==> config.mk <==
export PLATFORM = asap7
export DESIGN_NAME = max_sel
export DESIGN_NICKNAME = d
export VERILOG_FILES = /design/src/rtl/max_sel.sv
export SDC_FILE = /design/constraint.sdc
export NUM_CORES = 1
export LEC_CHECK = 0
export ABC_AREA = 1
export BUFFER_PORTS_ARGS = -buffer_cell BUFx2_ASAP7_75t_R
export CAP_MARGIN = 20
export CORE_AREA = 1 1 5.1 5.3
export CORNER = BC
export DETAILED_ROUTE_END_ITERATION = 12
export DIE_AREA = 0 0 6.1 6.3
export SLEW_MARGIN = 10
export SYNTH_ARGS = -nofsm -noshare
export SYNTH_HDL_FRONTEND = slang
export SYNTH_SLANG_ARGS = --single-unit
==> constraint.sdc <==
# times in ps, capacitances in fF
create_clock -name clk -period 200 [get_ports clk]
set_input_delay 20 -clock clk [delete_from_list [all_inputs] [get_ports clk]]
set_output_delay 20 -clock clk [all_outputs]
set_load 3 [all_outputs]
==> src/rtl/max_sel.sv <==
// Registered two-input maximum selector: picks the larger of in1/in2, reports
// which input won and whether they were equal, one cycle after sampling.
module max_sel #(
    parameter int WIDTH  = 2,
    parameter bit SIGNED = 1'b0
) (
    input  logic             clk,
    input  logic             rst_n,
    input  logic             in_valid,
    input  logic [WIDTH-1:0] in1,
    input  logic [WIDTH-1:0] in2,
    output logic [WIDTH-1:0] out,
    output logic             sel,
    output logic             eq,
    output logic             out_valid
);

    logic             w_gt_signed;
    logic             w_gt_unsigned;
    logic             w_gt;
    logic             w_eq;
    logic [WIDTH-1:0] w_max;

    logic [WIDTH-1:0] r_out;
    logic             r_sel;
    logic             r_eq;
    logic             r_out_valid;

    // Strict greater-than keeps ties on in1 (lower index wins).
    assign w_gt_signed   = $signed(in2) > $signed(in1);
    assign w_gt_unsigned = in2 > in1;
    assign w_gt          = SIGNED ? w_gt_signed : w_gt_unsigned;
    assign w_eq          = (in1 == in2);
    assign w_max         = w_gt ? in2 : in1;

    always_ff @(posedge clk or negedge rst_n) begin
        if (!rst_n) begin
            r_out       <= '0;
            r_sel       <= 1'b0;
            r_eq        <= 1'b0;
            r_out_valid <= 1'b0;
        end else begin
            r_out_valid <= in_valid;
            // Idle cycles leave the last result in place, whatever the inputs carry.
            if (in_valid) begin
                r_out <= w_max;
                r_sel <= w_gt;
                r_eq  <= w_eq;
            end
        end
    end

    assign out       = r_out;
    assign sel       = r_sel;
    assign eq        = r_eq;
    assign out_valid = r_out_valid;

endmodule

==> results.cfg, run 1 <==
[finish]
n_antenna_cell = 0
final_common_cell = BUFx2
drive_above_1_share_pct = 41.8
synthToLayoutAreaGrowth_pct = 56.9
fin_cells = 85
layout_common_cells = BUFx2, INVx1, NAND2x1, DFFASRHQNx1, TIEHIx1
nNetsFinal = 63

[timing]
setup-tns-final_ps = 0
fin_ws_ps = 83.6
hold_ws_ps = 9.33
finalHoldViolations = 0
relSlewSlack_pct = 92.1
post-route-min-period_ps = 116
drv_slew = 0
post-route-period-util_pct = 58.2
clock-skew-final_ps = 0
worst_pin_slew_ps = 25.4
rsz0062_at_grt = no
fmax_ghz = 8.59
setup_viol_count_final = 0

[worst_setup_path]
crit_path_start_kind = flop
r2r_end = out[0]
rrSetupSlack_ps = 115
worstSetupEndpointType = output port
critPathLaunch = out[0]
critPathKind = reg2out
r2r_cells = 3
cp_data_arrival_time_ps = 96
worst_ep_required_time_ps = 180
reg2reg_from = out[0]
endpoint = out[0]
cp_max_fo = 2

[synthesis]
yosys_register_bits = 5
syn_inst = 33
postSynthAreaPerCell_um2 = 0.126
yosys_most_used_dff = DFFASRHQNx1
netlist_area_um2 = 4.16
ys_seq_area_share_pct = 45.6
yosysWarnings = 1
ys_types = 14
async_reset_ff_share_pct = 100

[clocking]
cts_tree = built
root_buffer = BUFx2
clk-insertion-delay-late_ps = 26
path_clk_slew_ps = 9
cts_buffers = 3
htree_levels = 1
post-cts-setup-buffers = 0
cts_num_sinks = 5
clockBufferDepth = 2
cts_hold_buffers = 3
cts_resized = 0

[route]
detail_route.wl_per_cell_um = 0.871
first_pass_iters = 1
via_per_inst = 3.87
postRouteAntennaNets = 0
drc = 0
drtIter0Drc = 0
via_count = 329
drt_wl_total_um = 74

[placement]
dp_cells = 78
pre_cts_ws_ps = 105
dpl.hpwl_um = 62.5
gp_congestion = 0.457
port-buffer-count = 11

[floorplan]
io_pins = 12
die-area_um2 = 38.4
start_util_pct = 25.3
fp.coreArea_um2 = 16.4
die_w_um = 6.10
rows = 15
die_h_um = 6.30

[global_route]
grt_overflow_total = 0
grt_max_degree = 6
grt_usage_pct = 2.79
first_global_vias = 342
grt_pass1_wl_um = 126

[pwr]
power.density_mw_per_mm2 = 16500
vdd_drop_max_mv = 3.09
leakage_nw = 2.61

[status]
run_status = complete, no violations

[worst_hold_path]
hold_start = in2[0]
hold_path_class = in2reg

[flow_run]
cap_violations = 0
-- power by group --
group	internal (mW)	switching (mW)	total (mW)
clock network	0.0262	0.0161	0.0423
logic	0.0117	0.0178	0.0295
registers	0.0341	0.00140	0.0355
-- critical path: stages (launching register included) --
cell and delay [ps]:
DFFASRHQNx1 44, INVx1 9, BUFx2 17
-- cells by family (layout without fill, tap and decap cells) --
group                  Yosys count  after routing  synth area share [%]
AND/OR/NAND/NOR                  7              7                  14.7
buffers and inverters           11             29                  13.7
flip-flops                       5              5                  45.6
other                            1              5                  1.05
AO/OA/AOI/OAI                    9              9                  24.9
-- worst min-delay path by stage --
stage / to / cells past startpoint
4_1_cts: sel / 3
3_3_place_gp: out[1] / 1
5_1_grt: sel / 3
6_report: sel / 3
3_5_place_dp: eq / 1
2_1_floorplan: eq / 0
-- registers in the layout, indices dropped and copies added (netlist names) --
signal,count
eq,1
out_valid,1
sel,1
out,2
-- synthesized netlist by cell type, types with 2 or more instances --
cell type    count  share of area [%]
NAND2x1          5                 11
OAI21x1          4                 11
DFFASRHQNx1      5                 46
INVx1            8                8.4
AOI21x1          2                5.6
-- cell type report --
| class | count | area [um2] |
|---|---|---|
| inverters | 11 | 0.569 |
| repair buffers | 14 | 1.02 |
| tie cells | 5 | 0.219 |
| flip-flops and latches | 5 | 1.90 |
| clock buffers | 4 | 0.292 |
| multi-input cells | 16 | 1.65 |
| well taps | 30 | 0.875 |
| fillers | 91 | 9.89 |
-- routing by layer --
layer	GRT usage, %	vias to the layer above	wire length [um]
M1	-	135	-
M2	4.94	170	27
M3	4.31	17	29
M4	1.61	7	10
M5	3.26	0	7
M6	0	0	0
M7	0	-	0
-- per-stage QoR --
stage	util [%]	cell area (um2)	power, mW
finish	39.7	6.52	0.107
global route	39.7	6.52	0.111
CTS	39.7	6.52	0.108
detailed placement	36.6	6.01	0.0645
global placement	36.6	6.01	0.0645
floorplan	-	4.33	0.0538
Note: power is estimated with default switching activity, not from simulation.
==> inputs of run 2 (changes only) <==
Settings changed: ABC_AREA 1 to 0.
Clock period 200 ps to 100 ps, I/O delays scaled along.
==> results.cfg, run 2 <==
[status]
run_status = finished, violations left
violations = negative setup slack

[pwr]
p_total_mw = 0.225
leakage_nw = 3.16
power.density_mw_per_mm2 = 33100
vdd_drop_max_mv = 5.73

[clocking]
cts_buffers = 3
htree_levels = 1
root_buffer = BUFx2
cts_tree = built
cts_num_sinks = 5
clockBufferDepth = 2
path_clk_slew_ps = 9
clk-insertion-delay-late_ps = 26

[finish]
largest_reg_flops = 2
final_common_cell = BUFx2
layout_common_cells = BUFx2, BUFx3, INVx1
drive_above_1_share_pct = 57.1
nNetsFinal = 64
synthToLayoutAreaGrowth_pct = 80.6
n_antenna_cell = 0
postLayoutCoreUtil_pct = 41.4

[timing]
rsz0062_at_grt = yes
finalHoldViolations = 0
fmax_ghz = 9.94
clock-skew-final_ps = 0
fin_ws_ps = -0.554
worst_pin_slew_ps = 20.2
setup_viol_count_final = 1
post-route-period-util_pct = 101
drv_slew = 0
relSlewSlack_pct = 93.7
post-route-min-period_ps = 101

[worst_setup_path]
cp_data_arrival_time_ps = 91
critPathKind = reg2out
critPathLaunch = out[0]
worstSetupEndpointType = output port
cp_max_fo = 2
worst_ep_required_time_ps = 90
rrSetupSlack_ps = 1
crit_path_start_kind = flop
reg2reg_from = out[0]
r2r_end = out[0]
r2r_cells = 4

[global_route]
first_global_vias = 336
grt_usage_pct = 2.79
grt_overflow_total = 0
grt_pass1_wl_um = 125
grt_max_degree = 7

[floorplan]
start_util_pct = 22.9
die_w_um = 6.10
fp.coreArea_um2 = 16.4
io_pins = 12
die_h_um = 6.30
die-area_um2 = 38.4
rows = 15

[route]
drtIter0Drc = 1
postRouteAntennaNets = 0
via_count = 323
drc = 0
via_per_inst = 3.76
m2Wirelength_um = 24
detail_route.wl_per_cell_um = 0.814
wl_m3_um = 31
drt_wl_total_um = 70
route.m4.wl_um = 10
first_pass_iters = 2

[flow_run]
cap_violations = 0

[synthesis]
ys_types = 13
synthTopCellsByArea = DFFASRHQNx1, XNOR2x2, INVx1
synth_top_cell_by_area = DFFASRHQNx1
async_reset_ff_share_pct = 100
synthSimpleGateAreaFrac_pct = 6.98
yosysTopAreaCellShare_pct = 50.4
netlist_area_um2 = 3.76
postSynthAreaPerCell_um2 = 0.139
synth-compound-area-share_pct = 22.9
synth-adder-area-share_pct = 0
ys_seq_area_share_pct = 50.4
syn_inst = 27
yosysWarnings = 1
yosys_register_bits = 5
synth_comb_area_leader = compound AO/OA/AOI/OAI gates
yosys_most_used_dff = DFFASRHQNx1
synth.most_common_cell = INVx1
synth-xor-area-share_pct = 8.53
synthTopCellsByCount = INVx1, DFFASRHQNx1

[placement]
port-buffer-count = 11
dpl.hpwl_um = 59
gp_congestion = 0.457
pre_cts_ws_ps = -1.12

[worst_hold_path]
hold_path_class = in2async
[run 2: cell count changes in the layout (fill, tap and decap cells not counted), moves of 2 or more]
cell     previous run  this run
BUFx2              18        14
NAND2x1             5         0
OA211x2             0         2
OAI21x1             4         0
BUFx3               0        11
OR3x1               0         2
XNOR2x2             0         2
[run 2: layout make-up]
type | count | area [um2]
tap | 30 | 0.875
sequential | 5 | 1.90
fill | 99 | 9.61
multi-input combinational | 13 | 1.44
inverter | 8 | 0.379
clock buffer | 4 | 0.292
tie | 5 | 0.219
timing repair buffer | 21 | 1.69
[run 2: where the power goes]
part	switching, mW	leakage (nW)	internal, mW
clock	0.0300	0.174	0.0523
combinational	0.0307	2.40	0.0412
sequential	0.00196	0.584	0.0684
[run 2: kinds of logic after synthesis]
logic type / Yosys count
buffers and inverters: 8
AND/OR/NAND/NOR: 3
XOR/XNOR: 2
other: 1
flip-flops: 5
AO/OA/AOI/OAI: 8
[run 2: how the worst max path moves through the flow]
| stage | end | slack (ps) | cells past startpoint |
|---|---|---|---|
| after floorplan | out[1] | 15 | 2 |
| after global placement | sel | -0.5 | 5 |
| after detailed placement | sel | -1 | 5 |
| after CTS | out[0] | -0.2 | 2 |
| after global routing | out[0] | -5 | 2 |
| final | out[0] | -0.6 | 2 |
[run 2: per-layer routing]
metal,GRT usage [%],part of all wire (%)
M2,4.43,34
M7,0,0
M6,0,0
M4,2.64,14
M5,2.07,5.7
M3,4.88,44
[run 2: per-stage QoR]
step	hold slack, ps	cell area [um2]	std cells	setup TNS (ps)
after floorplan	-6.90	3.94	31	0
after global placement	10.1	5.70	73	-0.507
after detailed placement	10.6	5.70	73	-1.12
after CTS	1.26	6.69	85	-0.390
after global routing	0.362	6.79	86	-19.7
final	1.23	6.79	86	-0.554
[run 2: critical path, stage by stage (launching register included)]
cell and delay [ps]:
DFFASRHQNx1 38, INVx1 11, BUFx3 16
[run 2: repair_timing]
action | CTS | global route
resized for setup | 4 | 1
setup endpoints to repair | 4 | 5
pin swaps | 0 | 0
cloned | 0 | 0
hold buffers | 4 | 0
hold endpoints to repair | 6 | 0
setup buffers | 4 | 1
==> inputs of run 3 (changes only) <==
==> constraint.sdc (replaced) <==
# times in ps, capacitances in fF
create_clock -name clk -period 100 [get_ports clk]
set_input_delay 20 -clock clk [delete_from_list [all_inputs] [get_ports clk]]
set_output_delay 20 -clock clk [all_outputs]
set_load 3 [all_outputs]
==> results.cfg, run 3 (same netlist as run 2, synthesis figures left out) <==
[route]
drc = 0
detail_route.wl_per_cell_um = 0.807
via_per_inst = 3.67
drt_wl_total_um = 71
drtIter0Drc = 3
via_count = 323
first_pass_iters = 2
postRouteAntennaNets = 0

[floorplan]
die-area_um2 = 38.4
die_w_um = 6.10
start_util_pct = 22.9
die_h_um = 6.30
io_pins = 12
rows = 15
fp.coreArea_um2 = 16.4

[pwr]
power.density_mw_per_mm2 = 32900
vdd_drop_max_mv = 5.87
leakage_nw = 3.35

[finish]
final.fill_count = 93
largest_reg_flops = 2
multi_input_area_um2 = 1.44
nNetsFinal = 66
n_antenna_cell = 0
final_common_cell = BUFx3
drive_above_1_share_pct = 58.6
seq_area_um2 = 1.90
synthToLayoutAreaGrowth_pct = 85.6
layout_common_cells = BUFx3, BUFx2, INVx1

[worst_setup_path]
cp_max_fo = 2
path_cells = INVx1 > BUFx3
r2r_end = out[1]
cp_data_arrival_time_ps = 90
critPathKind = reg2out
crit_path_start_kind = flop
rrSetupSlack_ps = 0.7
worstSetupEndpointType = output port
reg2reg_from = out[1]
worstPathBufferInverterCount = 2
critPathTopFamily = flip-flops
slowest_stage = DFFASRHQNx1
r2r_cells = 4
cp_slowest_stage_delay_ps = 38
worst_ep_required_time_ps = 80

[worst_hold_path]
hold_start = in_valid
hold-path-cell-count = 2
min_to = out_valid
hold_path_class = in2reg

[global_route]
grt_usage_pct = 2.73
first_global_vias = 316
grt_overflow_total = 0
grt_max_degree = 7
grt_pass1_wl_um = 124

[status]
run_status = finished, violations left
violations = negative setup slack

[placement]
port-buffer-count = 11
gp_congestion = 0.458
pre_cts_ws_ps = -11.0
dpl.hpwl_um = 57.2

[clocking]
root_buffer = BUFx2
path_clk_slew_ps = 8
htree_levels = 1
clk-insertion-delay-late_ps = 26
cts_num_sinks = 5
cts_buffers = 3
cts_tree = built
clockBufferDepth = 2

[timing]
clock-skew-final_ps = 0
post-route-min-period_ps = 110
relSlewSlack_pct = 93.7
drv_slew = 0
hold_ws_ps = 10.0
fin_ws_ps = -9.79
finalHoldViolations = 0
setup_viol_count_final = 5
rsz0062_at_grt = yes
fmax_ghz = 9.11
worst_pin_slew_ps = 20.2
post-route-period-util_pct = 110

[flow_run]
cap_violations = 0
[run 3: cell count changes in the layout (fill, tap and decap cells not counted), sizes merged]
| cell | previous run | this run |
|---|---|---|
| BUF | 25 | 27 |
[run 3: final cells by class]
type	instances	share of cell area, %
inverters	8	5.43
repair buffers	23	26.9
multi-input cells	13	20.7
tie cells	5	3.13
flip-flops and latches	5	27.1
clock buffers	4	4.18
well taps	30	12.5
[run 3: how the worst max path moves through the flow]
stage	startpoint	to	slack (ps)	cells past startpoint
after floorplan	in1[0]	sel	8	4
after global placement	in1[1]	sel	-11	5
after detailed placement	in1[1]	sel	-11	5
after CTS	out[0]	out[0]	-10	2
after global routing	out[0]	out[0]	-14	2
final	out[0]	out[0]	-10	2
[run 3: layer usage]
layer  part of all wire [%]  wire [um]  GRT usage (%)  vias up
M7                        0          0              0        -
M5                      5.6          4           2.07        0
M1                        -          -              -      142
M3                       41         29           4.31       17
M6                        0          0              0        0
M2                       38         27           4.95      157
M4                       14         10           2.52        7
[run 3: through the flow]
stage / area [um2] / cells / setup TNS, ps / util [%] / total power, mW
after floorplan: 3.94 / 31 / 0 / - / 0.104
after global placement: 5.70 / 73 / -20.9 / 34.8 / 0.125
after detailed placement: 5.70 / 73 / -22.7 / 34.8 / 0.125
after CTS: 6.56 / 83 / -43.9 / 40.0 / 0.221
after global routing: 6.98 / 88 / -67.2 / 42.6 / 0.238
final: 6.98 / 88 / -43.0 / 42.6 / 0.229
[run 3: power by group]
part,internal (mW),leakage [nW],switching [mW]
sequential,0.0684,0.584,0.00194
clock,0.0523,0.174,0.0288
combinational,0.0461,2.60,0.0319
total,0.167,3.35,0.0626
[run 3: timing repair]
item,4_1_cts,5_1_grt
gates resized for setup,5,0
hold buffers,2,1
setup buffers,4,4
setup endpoints to repair,5,5
hold endpoints to repair,6,5
